[src/rtl/dma_chan_ctrl.sv]
// dma_chan_ctrl: single-channel DMA sequencer, CPU-programmed, acquires the bus via hrq/hlda.
// Latency: 5 cycles per byte after hlda (S1,S2,WAIT,S3,S4) when the source is already ready.
// Backpressure: io_ready/mem_ready stretch the source strobe; WAIT_MAX low cycles abort with err.
module dma_chan_ctrl #(
    parameter int ADDR_W   = 16,
    parameter int CNT_W    = 16,
    parameter int WAIT_MAX = 15
) (
    input  logic              clk,
    input  logic              rst_n,
    input  logic              cs,
    input  logic              wr,
    input  logic [2:0]        reg_sel,
    input  logic [7:0]        cpu_din,
    input  logic              dreq,
    input  logic              hlda,
    input  logic              io_ready,
    input  logic              mem_ready,
    output logic              hrq,
    output logic              dack0,
    output logic [1:0]        aen,
    output logic              ior,
    output logic              iow,
    output logic              memr,
    output logic              memw,
    output logic [ADDR_W-1:0] mem_addr,
    output logic [CNT_W-1:0]  cur_count,
    output logic              busy,
    output logic              tc,
    output logic              err
);

    typedef enum logic [2:0] {IDLE, REQ, S1, S2, WAIT, S3, S4} state_t;

    localparam int WC_W = (WAIT_MAX > 1) ? $clog2(WAIT_MAX) : 1;
    localparam logic [WC_W-1:0] WC_LAST = WC_W'(WAIT_MAX - 1);

    state_t            state;
    logic [ADDR_W-1:0] base_addr;
    logic [CNT_W-1:0]  base_cnt;
    logic [3:0]        mode;
    logic [WC_W-1:0]   wait_cnt;
    logic              hlda_lost;

    logic       reg_wr;
    logic       en_clr;
    logic       dir;
    logic       src_rdy;
    logic [1:0] aen_own;

    assign reg_wr  = cs & wr;
    // Only the enable bit may be touched while a transfer is in flight.
    assign en_clr  = reg_wr && (reg_sel == 3'd4) && !cpu_din[2];
    assign dir     = mode[0];
    assign src_rdy = dir ? mem_ready : io_ready;
    assign aen_own = dir ? 2'b01 : 2'b11;

    always_ff @(posedge clk or negedge rst_n) begin
        if (!rst_n) begin
            state     <= IDLE;
            base_addr <= '0;
            base_cnt  <= '0;
            mem_addr  <= '0;
            cur_count <= '0;
            mode      <= '0;
            wait_cnt  <= '0;
            hlda_lost <= 1'b0;
            hrq       <= 1'b0;
            dack0     <= 1'b0;
            aen       <= 2'b00;
            ior       <= 1'b0;
            iow       <= 1'b0;
            memr      <= 1'b0;
            memw      <= 1'b0;
            busy      <= 1'b0;
            tc        <= 1'b0;
            err       <= 1'b0;
        end else begin
            tc <= 1'b0;

            if (reg_wr && !busy) begin
                case (reg_sel)
                    3'd0: begin base_addr[7:0]  <= cpu_din; mem_addr[7:0]   <= cpu_din; end
                    3'd1: begin base_addr[15:8] <= cpu_din; mem_addr[15:8]  <= cpu_din; end
                    3'd2: begin base_cnt[7:0]   <= cpu_din; cur_count[7:0]  <= cpu_din; end
                    3'd3: begin base_cnt[15:8]  <= cpu_din; cur_count[15:8] <= cpu_din; end
                    3'd4: begin mode <= cpu_din[3:0]; err <= 1'b0; end
                    default: ;
                endcase
            end else if (en_clr) begin
                mode[2] <= 1'b0;
            end

            if (!hlda && (state == S1 || state == S2 || state == WAIT || state == S3))
                hlda_lost <= 1'b1;

            case (state)
                IDLE: begin
                    if (mode[2] && dreq) begin
                        state <= REQ;
                        hrq   <= 1'b1;
                        busy  <= 1'b1;
                    end
                end
                REQ: begin
                    if (!mode[2]) begin
                        state <= IDLE;
                        hrq   <= 1'b0;
                        busy  <= 1'b0;
                    end else if (hlda) begin
                        state     <= S1;
                        dack0     <= 1'b1;
                        aen       <= aen_own;
                        hlda_lost <= 1'b0;
                    end
                end
                S1: begin
                    state <= S2;
                    ior   <= !dir;
                    memr  <= dir;
                end
                S2: begin
                    state    <= WAIT;
                    wait_cnt <= '0;
                end
                WAIT: begin
                    if (src_rdy) begin
                        state <= S3;
                        ior   <= 1'b0;
                        memr  <= 1'b0;
                        iow   <= dir;
                        memw  <= !dir;
                    end else if (wait_cnt == WC_LAST) begin
                        // Timeout: give the bus back without touching address/count.
                        state <= IDLE;
                        err   <= 1'b1;
                        ior   <= 1'b0;
                        memr  <= 1'b0;
                        hrq   <= 1'b0;
                        dack0 <= 1'b0;
                        aen   <= 2'b00;
                        busy  <= 1'b0;
                    end else begin
                        wait_cnt <= wait_cnt + WC_W'(1);
                    end
                end
                S3: begin
                    state <= S4;
                    iow   <= 1'b0;
                    memw  <= 1'b0;
                end
                S4: begin
                    mem_addr  <= mem_addr + ADDR_W'(1);
                    cur_count <= cur_count - CNT_W'(1);
                    if (!hlda_lost && hlda && cur_count == '0) begin
                        tc <= 1'b1;
                        if (mode[1]) begin
                            mem_addr  <= base_addr;
                            cur_count <= base_cnt;
                        end else begin
                            mode[2] <= 1'b0;
                        end
                    end
                    // Keep the bus only for a further byte that is still wanted.
                    if (!hlda_lost && hlda && mode[2] && !en_clr && cur_count != '0 &&
                        (mode[3] || dreq)) begin
                        state <= S1;
                    end else begin
                        state <= IDLE;
                        hrq   <= 1'b0;
                        dack0 <= 1'b0;
                        aen   <= 2'b00;
                        busy  <= 1'b0;
                    end
                end
                default: state <= IDLE;
            endcase
        end
    end

endmodule

[config.mk]
export PLATFORM = ihp-sg13g2
export DESIGN_NAME = dma_chan_ctrl
export DESIGN_NICKNAME = d
export VERILOG_FILES = /design/src/rtl/dma_chan_ctrl.sv
export SDC_FILE = /design/constraint.sdc
export NUM_CORES = 1
export LEC_CHECK = 0
export ABC_CLOCK_PERIOD_IN_PS = 2450
export BUFFER_PORTS_ARGS = -buffer_cell sg13g2_buf_2
export CORE_ASPECT_RATIO = 0.6
export CORE_MARGIN = 20
export CORE_UTILIZATION = 45
export CTS_CLUSTER_SIZE = 6
export DETAILED_ROUTE_END_ITERATION = 7
export PLACE_DENSITY = 0.65
export SKIP_LAST_GASP = 1
export SLEW_MARGIN = 15
export SYNTH_ARGS = -nofsm -noshare
export SYNTH_HDL_FRONTEND = slang
export SYNTH_SLANG_ARGS = --single-unit
[constraint.sdc]
create_clock -name clk -period 2.45 [get_ports clk]
set_input_delay 0.6125 -clock clk [delete_from_list [all_inputs] [get_ports clk]]
set_output_delay 0.6125 -clock clk [all_outputs]
set_load 0.01 [all_outputs]
### Word-level counts from Yosys, hierarchy flattened

Index checks and enable logic that the tools add are counted.

* bitwise gates (word level): 1
* equality and inequality tests: 22
* muxes and demuxes: 63
* $add $sub $neg: 3
* reduce and logical (&&, ||, !) cells: 50

Operators with widths (count)
* 16-bit 2-to-1 mux: 8
* 8-bit 2-to-1 mux: 4
* 1-bit 2-to-1 mux: 27
* 2-bit AND reduction: 11
* 3-bit case mux with 7 select lines: 1
* 3-bit 2-to-1 mux: 6
* 16-bit by 1-bit adder with 16-bit output (second input constant): 1
* 16-bit logical NOT: 1
* 2-bit inequality test (second input constant): 8
* 16-bit nonzero test: 1
* 2-bit nonzero test: 8
* 16-bit by 1-bit subtractor with 16-bit output (second input constant): 1
* 2-bit 2-to-1 mux: 7
* 3-bit by 2-bit equality test with 1-bit output (second input constant): 4
* 3-bit equality test (second input constant): 4
* 6-bit AND reduction: 2
* 1-bit logical AND: 11
* 4-bit 2-to-1 mux: 2
* 1-bit case mux with 2 select lines: 4
* 4-bit case mux with 2 select lines: 1
* 3-bit by 1-bit equality test with 1-bit output (second input constant): 2
* 1-bit logical NOT: 6
* 3-bit logical NOT: 2
* 2-bit case mux with 3 select lines: 1
* other kinds (12): 16

* output and inout bits: 43
* bits in registers: 86
* bits of input ports: 19
* word-level logic and storage cells: 161

### Depth between registers and ports, before layout

Gate-level depths: netlist of run 1.

* depth after elaboration: 9
* depth in mapped cells: 9
* depth with buffers taken out: 5

### Worst setup path after synthesis of run 1

No wires, ideal clock.

* kind: input -> register
* start point: in reg_sel[2]
* end point: reg cur_count[5]
* slack: 886 ps
* data required time: 2311 ps
* setup time: 139 ps
* data arrival time: 1425 ps
* cell stages on the path: 7
* buffers on the path: 2
* path through: nor2_1 -> nand4_1 -> buf_1 -> buf_1 -> nand2_1 -> o21ai_1 -> a221oi_1

* longest elaborated chain between the ends: 3

Ends and longest elaborated chain
* start, declared: RTL line 13 `input logic [2:0] reg_sel,`
* 3-bit by 2-bit equality test with 1-bit output: RTL line 82 `case (reg_sel)`
* 2-bit nonzero test (no line)
* 2-bit AND reduction (no line)
* end signal, assigned: RTL line 85 `3'd2: begin base_cnt[7:0] <= cpu_din; cur_count[7:0] <= cpu_din; end`
* end signal, assigned: RTL line 154 `cur_count <= cur_count - CNT_W'(1);`
* end signal, assigned: RTL line 159 `cur_count <= base_cnt;`
* end, declared: RTL line 27 `output logic [CNT_W-1:0] cur_count,`

No other way between the ends.
A chain may end at the register's enable or synchronous reset.

### Worst setup path in the final report of run 1

* start point: reg cur_count[0]
* end point: reg mem_addr[14]

* longest elaborated chain between the ends: 4

Ends and longest elaborated chain
* 16-bit logical NOT: RTL line 155 `if (!hlda_lost && hlda && cur_count == '0) begin`
* 1-bit logical AND: RTL line 155
* 16-bit 2-to-1 mux: RTL line 155
* 16-bit 2-to-1 mux: RTL line 97 `case (state)`
* end signal, assigned: RTL line 84 `3'd1: begin base_addr[15:8] <= cpu_din; mem_addr[15:8] <= cpu_din; end`
* end signal, assigned: RTL line 153 `mem_addr <= mem_addr + ADDR_W'(1);`
* end signal, assigned: RTL line 158 `mem_addr <= base_addr;`
* end, declared: RTL line 26 `output logic [ADDR_W-1:0] mem_addr,`

No other way between the ends.

==> results of run 1 <==
[cells in the final DEF, fill, tap and decap left out, drive strengths merged]
| cell type | instances |
|---|---|
| and4 | 2 |
| nor2 | 37 |
| or2 | 1 |
| inv | 26 |
| o21ai | 41 |
| a21oi | 11 |
| nand3b | 4 |
| nand4 | 10 |
| nor3 | 15 |
| nor4 | 5 |
| buf | 126 |
| a21o | 8 |
| nand3 | 8 |
| nor2b | 14 |
| mux2 | 80 |
| nand2 | 31 |
| xnor2 | 14 |
| or4 | 1 |
| xor2 | 8 |
| a221oi | 18 |
| a22oi | 8 |
| or3 | 5 |
| dfrbpq | 85 |
| and3 | 2 |
| and2 | 4 |
| nand2b | 11 |
[sequential cells by signal, summed over array words and instances, names as in the netlist]
name	flops
busy	1
err	1
memr	1
state	3
ior	1
iow	1
mem_addr	16
wait_cnt	4
cur_count	16
tc	1
hlda_lost	1
base_addr	16
base_cnt	16
memw	1
mode	4
aen	2
[synthesized netlist by cell type (all sizes together)]
library cell and instances:
a21o 8, a21oi 11, a221oi 18, a22oi 8, and2 4, and3 2
and4 2, buf 43, dfrbpq 85, inv 15, mux2 80, nand2 31
nand2b 11, nand3 8, nand3b 4, nand4 10, nor2 37, nor2b 14
nor3 15, nor4 5, o21ai 41, or2 1, or3 5, or4 1
xnor2 14, xor2 8
[worst paths after layout]
| check | to | slack [ns] | depth (start not counted) |
|---|---|---|---|
| worst max-delay path | mem_addr[14]$_DFFE_PN0P_ | 0.61 | 6 |
| worst min-delay path | err$_DFF_PN0_ | 0.30 | 2 |
| worst max register to register | mem_addr[14]$_DFFE_PN0P_ | 0.61 | 6 |
| worst min register to register | err$_DFF_PN0_ | 0.30 | 2 |
| max in group asynchronous | iow$_DFFE_PN0P_ | 1.36 | 3 |
| min in group asynchronous | wait_cnt[1]$_DFFE_PN0P_ | 0.52 | 1 |
[layout make-up]
type | count | share of cell area
clock inverter | 11 | 0.005985
sequential | 85 | 0.4162
inverter | 15 | 0.008161
timing repair buffer | 109 | 0.09032
multi-input combinational | 338 | 0.4044
clock buffer | 17 | 0.07490
[metrics by stage]
stage	hold slack [ns]	std cells	instance area [um2]
after floorplan	0.2862	481	8684
after global placement	0.2828	547	9195
after detailed placement	0.2856	547	9195
after CTS	0.2956	575	10000
after global routing	0.3135	575	10000
final	0.2992	575	10000
[where the power goes]
part	switching, uW	total (uW)	internal (uW)
combinational	686	1480	794
clock	448	1440	990
sequential	395	3090	2690
total	1530	6010	4480
[worst max-delay path, stage by stage, from the launching register on]
cell and delay (ns):
dfrbpq_1 0.24, nor4_2 0.35, nand4_1 0.26, buf_1 0.19, nor3_2 0.26, nor2_1 0.19, a221oi_1 0.19
[logic make-up after synthesis]
kind of cell / share of synthesized area
muxes: 0.1688
buffers and inverters: 0.05454
and+or+nand+nor: 0.1542
AOI/OAI and AO/OA: 0.1061
DFF: 0.4795
xor gates and xnor gates: 0.03678
[layer usage]
metal	vias up	global-route usage	wire (um)
Metal4	4	0	231
Metal3	57	0.1341	8917
Metal2	1771	0.1623	8421
Metal5	-	0	13
Metal1	1942	-	-
==> key figures, run 1 <==
Outcome
  • Status: complete, but fails checks
  • Failing checks: max-fanout violations

Worst setup path
  • Worst Setup SP: cur_count[0]$_DFFE_PN0P_
  • Critical R2R Launch: cur_count[0]$_DFFE_PN0P_
  • CP required: 2.60 ns
  • CP Capture Type: flip-flop
  • Critical path startpoint category: flip-flop
  • Crit-path max FO: 7
  • Worst EP arrival: 1.99 ns
  • Kind of critical path: reg2reg

Hold path
  • HP Class: reg2reg
  • Min-delay src: err$_DFF_PN0_

Routing
  • Drt total wl: 17.58 mm
  • Wire length per cell: 30.58 um
  • Via count: 3774
  • First-pass DRT Iterations: 4
  • Vias per inst: 6.563
  • First-iteration detailed-routing DRC count: about 200
  • # DRC: 0
  • Routed Antenna Nets: 0

Pwr
  • Worst VDD drop: 0.01024 V
  • Total power: 6005 uW
  • PwrDens: about 600 mW/mm2
  • LEAKAGE: 0.5848 uW

Final layout
  • Area of the multi-input gates: just over 0.004 mm2
  • Diodes inserted: 0
  • Share of layout cells above drive strength 1: 0.1548
  • Register area: 0.004164 mm2
  • Area grow syn2layout: 15.21%
  • # nets final: slightly below 600
  • Post-layout util: 0.5475
  • Layout fillers: between 900 and 1000

Floorplanning
  • Core area: around 0.018 mm2
  • N_taps: 0
  • Die ar.: 0.03237 mm2
  • Initial core utilization: 0.4752
  • Die Span X: ~220 um
  • Die Y: 147.6 um
  • # rows: 27
  • I/O pin total: between 60 and 70

Timing
  • Final worst path period need: 1.842 ns
  • F_max: 542.9 MHz
  • Slew HR: 0.8106
  • Fin crit share: 0.7518
  • Final Max Tran Viols: 0
  • Setup Skew: 0.007456 ns
  • Max-fanout violation count: 1
  • Final Hold Viols: 0
  • Setup Total Neg Slack: 0 ns
  • Final setup fails: 0
  • Slew of the pin with the lowest slew margin: 0.4749 ns
  • Worst setup margin: 0.6080 ns
  • RSZ-0062 raised after global routing: no

CTS
  • CTS H-tree lvls: 4
  • Clk sinks: 85
  • Hold-fix buffers, CTS: 0
  • Clk buf depth: 2
  • Post-CTS Setup Bufs: 0
  • Root Buffer: buf_8
  • CTS clk-pin slew, worst paths: 0.03 ns
  • Total CTS buffers: 17
  • Clock Latency Late Sink: 0.30 ns
  • CTS tree: done
  • Cts repair resizes: 0

Place
  • Final HPWL DP: 13.73 mm
  • Final Wtd Congestion: roughly 0.49
  • Pre-CTS WS: 0.5867 ns
  • PortBufs: 61

Synthesis
  • Mapped cell area: 0.008684 mm2
  • Top post-synthesis cells by area: dfrbpq_1, mux2_1, o21ai_1
  • Post-synth top area share: 0.4795
  • Syn Area/Cell: 18.05 um2
  • Synth unique cells: 33
  • Syn Nets: 500
  • Synth area leader: dfrbpq_1
  • Syn. warnings: 1
  • #FFs+latches synth: 85
  • Post-Syn Instances: 481
  • Sequential share of the synthesized area: 0.4795

Global route
  • Initial antenna violation count: 0
  • Vias in the first global route: between 4000 and 5000
  • Largest net degree at the start of global routing: 17
  • Total track usage: 0.07340
  • First-pass GRT wire length: 27.04 mm
  • Gr ovfl total: 0

Run
  • Max cap viols: 0
Power figures use the tool's default switching activity.
==> run 2, diff against run 1 <==
Settings changed: ABC_AREA set to 1, ABC_CLOCK_PERIOD_IN_PS 2450 to 1700, PLACE_DENSITY 0.65 to 0.66.
Clock period 2.45 ns to 1.7 ns, I/O delays scaled along.
==> run 2 against run 1 <==
Against the previous run:
- the flow finishes with violations (max-fanout violations, negative setup slack)
- count of clock-buffer cells in the layout unchanged
- cell area up 4.2%
- register-to-register slack worse by 0.72 ns
- area after synthesis down 2.6%
- fmax up 1.8%
- flip-flop and latch count unchanged
==> key figures, run 2 <==
CTS
  • Clk buf depth: 2
  • Root Buffer: buf_8
  • Total CTS buffers: 17
  • Clk sinks: 85
  • CTS tree: done
  • Clock Latency Late Sink: 0.30 ns
  • CTS H-tree lvls: 4
  • CTS clk-pin slew, worst paths: 0.03 ns

Worst setup path
  • Slowest CP cell: dfrbpq_1
  • Kind of critical path: reg2reg
  • Critical path startpoint category: flip-flop
  • CP required: about 1.9 ns
  • CP Capture Type: flip-flop
  • CP cell instances: inv_1, nand4_1, nor3_2, nand4_1, buf_2, nor3_2, nand3_1, nor3_2, buf_8, buf_8, nand3_1, nand3_1, a21oi_1
  • Critical Path Max Stage Delay: 0.18 ns
  • Worst EP arrival: 1.98 ns
  • Crit-path max FO: 7

Final layout
  • Diodes inserted: 0
  • # nets final: 773
  • Commonest non-fill, non-tap cell in the layout: nor2_1
  • Most frequent cells in the layout: nor2_1, inv_1, dfrbpq_1
  • Layout fillers: 998
  • Share of layout cells above drive strength 1: 0.1638
  • Area grow syn2layout: 23.24%
  • Post-layout util: 0.5781
  • Non-filler cells, final: around 760

Place
  • PortBufs: 61
  • Final Wtd Congestion: approximately 0.50
  • Final HPWL DP: 14.73 mm
  • Post-Place Cells: 709

Synthesis
  • Top post-synthesis cells by area: dfrbpq_1, nor2_1, a21oi_1
  • Mapped cell area: 0.008457 mm2
  • Sequential share of the synthesized area: 0.4924
  • Syn Nets: about 620
  • Post-synthesis xor/xnor area fraction: 0.02231
  • Post-synthesis compound-gate area fraction: 0.1442
  • Post-synth top cells: nor2_1, inv_1, dfrbpq_1
  • Simple-Gate Fraction of Synth Area: 0.2564
  • #FFs+latches synth: 85
  • Largest family of logic cells by synthesized area: simple AND/OR/NAND/NOR gates
  • Post-Syn Instances: 603
  • Syn. warnings: 1
  • Count leader, synth: nor2_1
  • Main flop type after synthesis: dfrbpq_1
  • Syn Area/Cell: 14.02 um2
  • Synth area leader: dfrbpq_1
  • Post-synthesis mux area share: 0
  • Post-synth top area share: 0.4924
  • Synth unique cells: 25

Global route
  • First-pass GRT wire length: 29.30 mm
  • Largest net degree at the start of global routing: 17
  • Gr ovfl total: 0
  • Total track usage: 0.08020
  • Initial antenna violation count: 0
  • Vias in the first global route: 4609

Floorplanning
  • N_taps: 0
  • # rows: 27
  • Initial core utilization: 0.4691
  • I/O pin total: 62
  • Die Span X: 217.0 um
  • Die ar.: 0.03172 mm2
  • Core area: 0.01803 mm2
  • Die Y: 146.2 um

Pwr
  • PwrDens: 821.9 mW/mm2
  • Total power: 8566 uW
  • LEAKAGE: 0.5325 uW
  • Worst VDD drop: 0.01027 V

Routing
  • First-iteration detailed-routing DRC count: between 200 and 300
  • # DRC: 0
  • Vias per inst: 5.898
  • Via count: 4500
  • First-pass DRT Iterations: 4
  • Wire length per cell: 24.78 um
  • Drt total wl: around 19 mm
  • Routed Antenna Nets: 0

Outcome
  • Failing checks: max-fanout violations, negative setup slack
  • Status: complete, but fails checks

Timing
  • Slew of the pin with the lowest slew margin: approximately 0.37 ns
  • Min Hold Slack: roughly 0.29 ns
  • Setup Skew: 0.007144 ns
  • Final Max Tran Viols: 0
  • Setup Total Neg Slack: -1.338 ns
  • RSZ-0062 raised after global routing: yes
  • Worst setup margin: -0.1088 ns
  • Final worst path period need: 1.809 ns
  • Max-fanout violation count: 1
  • F_max: 552.8 MHz
  • Slew HR: 0.8506
  • Final setup fails: 24
  • Final Hold Viols: 0
  • Fin crit share: 1.064

Hold path
  • HP Class: reg2reg

Run
  • Max cap viols: 0
## run 2: cell types whose count changed after synthesis, moves of 9 or more
cell | previous run | this run
inv_1 | 15 | 89
buf_1 | 38 | 11
a21oi_2 | 0 | 10
nor3_1 | 14 | 5
nor2_1 | 37 | 112
mux2_1 | 72 | 0
nand2_1 | 31 | 80
a221oi_1 | 18 | 1
a21oi_1 | 11 | 64
nand3_1 | 8 | 50
nor2b_1 | 14 | 1
## run 2: layout make-up
| class | count | area, um2 | share of cell area |
|---|---|---|---|
| flip-flops and latches | 85 | 4166 | 0.3997 |
| multi-input cells | 409 | 3636 | 0.3489 |
| repair buffers | 152 | 1326 | 0.1273 |
| clock buffers | 17 | 749.3 | 0.07190 |
| inverters | 89 | 484.4 | 0.04648 |
| clock inverters | 11 | 59.88 | 0.005745 |
## run 2: cell families after synthesis
logic type	count (synthesis)
buffers and inverters	109
AOI/OAI and AO/OA	127
and+or+nand+nor	269
xor gates and xnor gates	13
DFF	85
## run 2: path summary, 6_finish.rpt
path | start | endpoint | slack, ns | cells past startpoint
worst max-delay path | cur_count[2]$_DFFE_PN0P_ | mem_addr[3]$_DFFE_PN0P_ | -0.11 | 13
worst min-delay path | base_addr[6]$_DFFE_PN0P_ | base_addr[6]$_DFFE_PN0P_ | 0.29 | 2
worst max register to register | cur_count[2]$_DFFE_PN0P_ | mem_addr[3]$_DFFE_PN0P_ | -0.11 | 13
worst min register to register | base_addr[6]$_DFFE_PN0P_ | base_addr[6]$_DFFE_PN0P_ | 0.29 | 2
max in group asynchronous | rst_n | base_addr[3]$_DFFE_PN0P_ | 0.79 | 3
min in group asynchronous | rst_n | base_addr[14]$_DFFE_PN0P_ | 0.36 | 1
## run 2: layer usage
metal / track usage / routed length, um / vias to the layer above / part of all wire
Metal5: 0 / 9 / - / 0.00048
Metal4: 0.0004224 / 493 / 2 / 0.026
Metal3: 0.1422 / 9171 / 96 / 0.49
Metal2: 0.1823 / 9235 / 2077 / 0.49
Metal1: - / - / 2325 / -
## run 2: timing repair
item                       CTS  global route
setup endpoints to repair    9            38
pin swaps                    1            12
resized for setup            2            17
hold endpoints to repair     0             0
hold buffers                 0             0
setup buffers               26             6
## run 2: power breakdown
part / switching (uW) / total, uW / internal [uW]
Sequential: 450 / 4440 / 3990
Combinational: 1180 / 2050 / 865
Clock: 647 / 2070 / 1430
Total: 2280 / 8570 / 6290
## run 2: through the flow
stage	setup slack [ns]	instance area, um2
after floorplan	0.01870	8457
after global placement	0.03019	9328
after detailed placement	-0.03350	9328
after CTS	-0.02558	10340
after global routing	-0.2117	10420
final	-0.1088	10420
## run 2: critical path, delay by kind of cell, from the launching register on
kind                   cells  cell delay (ns)
buffers and inverters      4             0.40
AND/OR/NAND/NOR            8             1.05
flip-flops                 1             0.18
AO/OA/AOI/OAI              1             0.07
==> run 3, diff against run 2 <==
Settings changed: TNS_END_PERCENT set to 20.
==> run 3 against run 2 <==
Against the previous run:
- the flow still finishes with violations (max-fanout violations, negative setup slack)
- total power decreased by 0.79%
- fmax increased by 2.9%
- clock power about the same
- combinational power decreased by 3%
- register-to-register slack improved by 0.05 ns
- core utilization decreased by 1.3 points
==> key figures, run 3 (same netlist as run 2, synthesis figures left out) <==
Outcome
  • Status: complete, but fails checks
  • Failing checks: max-fanout violations, negative setup slack

Routing
  • Via count: 4367
  • Drt total wl: between 15 and 20 mm
  • Routed Antenna Nets: 0
  • Wire length per cell: 24.73 um
  • First-iteration detailed-routing DRC count: 240
  • # DRC: 0
  • First-pass DRT Iterations: 4
  • Vias per inst: approximately 6

Pwr
  • Worst VDD drop: roughly 0.0095 V
  • PwrDens: 834.3 mW/mm2
  • LEAKAGE: 0.5445 uW

Global route
  • Vias in the first global route: 4520
  • First-pass GRT wire length: 28.72 mm
  • Largest net degree at the start of global routing: 17
  • Total track usage: 0.07861
  • Initial antenna violation count: 0
  • Gr ovfl total: 0

Final layout
  • Diodes inserted: 0
  • Non-filler cells, final: 740
  • Share of layout cells above drive strength 1: 0.1500
  • # nets final: 750
  • Layout fillers: 1011
  • Most frequent cells in the layout: nor2_1, inv_1, dfrbpq_1
  • Area grow syn2layout: 20.45%
  • Commonest non-fill, non-tap cell in the layout: nor2_1

Timing
  • F_max: about 570 MHz
  • Setup Total Neg Slack: -0.6608 ns
  • Setup Skew: ~0.0056 ns
  • Slew of the pin with the lowest slew margin: 0.3671 ns
  • RSZ-0062 raised after global routing: yes
  • Worst setup margin: -0.05709 ns
  • Min Hold Slack: about 0.29 ns
  • Final Max Tran Viols: 0
  • Fin crit share: 1.034
  • Max-fanout violation count: 1
  • Final Hold Viols: 0
  • Slew HR: 0.8536
  • Final setup fails: 24
  • Final worst path period need: 1.757 ns

CTS
  • Clk buf depth: 2
  • CTS H-tree lvls: 4
  • Root Buffer: buf_8
  • Total CTS buffers: 17
  • Clock Latency Late Sink: 0.30 ns
  • CTS clk-pin slew, worst paths: ~0.03 ns
  • Hold-fix buffers, CTS: 0
  • CTS tree: done
  • Clk sinks: 85

Place
  • Final HPWL DP: 14.73 mm
  • Post-Place Cells: 709
  • PortBufs: 61
  • Final Wtd Congestion: roughly 0.50

Worst setup path
  • Kind of critical path: reg2reg
  • CP Capture Type: flip-flop
  • Critical path startpoint category: flip-flop
  • Worst EP arrival: a little under 2 ns
  • Crit-path max FO: 5
  • CP required: approximately 1.9 ns

Floorplanning
  • # rows: 27
  • Initial core utilization: 0.4691
  • Core area: 0.01803 mm2
  • Die Span X: 217.0 um
  • Die Y: around 150 um
  • N_taps: 0
  • Die ar.: about 0.032 mm2
  • I/O pin total: 62

Run
  • Max cap viols: 0

Hold path
  • HP Class: reg2reg
-- run 3: cell count changes in the layout (fill, tap and decap cells not counted) --
cell | previous run | this run
a21oi_1 | 61 | 64
inv_1 | 100 | 99
buf_8 | 6 | 5
buf_2 | 66 | 65
inv_2 | 0 | 1
nor2_1 | 111 | 112
a21oi_2 | 13 | 10
nor2_2 | 2 | 1
nand2_2 | 9 | 0
buf_1 | 78 | 57
nand2_1 | 71 | 80
-- run 3: worst paths after layout --
check | startpoint | end | slack [ns] | depth (start not counted)
setup / recovery | cur_count[0]$_DFFE_PN0P_ | mem_addr[9]$_DFFE_PN0P_ | -0.06 | 13
hold / removal | base_addr[5]$_DFFE_PN0P_ | base_addr[5]$_DFFE_PN0P_ | 0.29 | 2
setup reg to reg | cur_count[0]$_DFFE_PN0P_ | mem_addr[9]$_DFFE_PN0P_ | -0.06 | 13
hold reg to reg | base_addr[5]$_DFFE_PN0P_ | base_addr[5]$_DFFE_PN0P_ | 0.29 | 2
max in group asynchronous | rst_n | base_addr[3]$_DFFE_PN0P_ | 0.79 | 3
min in group asynchronous | rst_n | base_addr[14]$_DFFE_PN0P_ | 0.36 | 1
-- run 3: final cells by class --
type | count | area [um2] | share of cell area
flip-flops and latches | 85 | 4166 | 0.4090
clock buffers | 17 | 749.3 | 0.07357
repair buffers | 129 | 1141 | 0.1120
inverters | 89 | 486.3 | 0.04774
clock inverters | 11 | 59.88 | 0.005878
multi-input cells | 409 | 3583 | 0.3518
-- run 3: report_power, final --
part	internal, uW	switching [uW]
clock	1430	649
combinational	839	1150
sequential	3990	443
total	6260	2240
-- run 3: worst max-delay path, stage by stage (launching register included) --
cell      delay [ns]
dfrbpq_2        0.18
nor2_2          0.08
nand4_1         0.14
nor3_2          0.15
nand3_1         0.14
nor3_2          0.11
nand3_1         0.13
nor3_2          0.11
nand3_1         0.15
buf_8           0.12
buf_1           0.11
nand2_1         0.05
nand3_1         0.09
a21oi_2         0.07
-- run 3: per-layer routing --
layer | up-vias | GRT usage | wire length, um
Metal5 | - | 0 | 0
Metal4 | 0 | 0 | 467
Metal3 | 86 | 0.1416 | 8974
Metal2 | 2003 | 0.1761 | 8855
Metal1 | 2278 | - | -
-- run 3: metrics by stage --
stage | power (uW) | cell area [um2] | util | worst slack (ns)
final | 8498 | 10190 | 0.5650 | -0.05709
after global routing | 8972 | 10190 | 0.5650 | -0.1783
after CTS | 8556 | 10140 | 0.5623 | -0.05579
after detailed placement | 6446 | 9328 | 0.5174 | -0.03350
after global placement | 6371 | 9328 | 0.5174 | 0.03019
after floorplan | 5567 | 8457 | - | 0.01870
-- run 3: repair_timing --
action,4_1_cts,5_1_grt
setup buffers,0,3
resized for setup,0,5
endpoints found under the setup margin,9,38
pin swaps,0,1
gates cloned,0,0
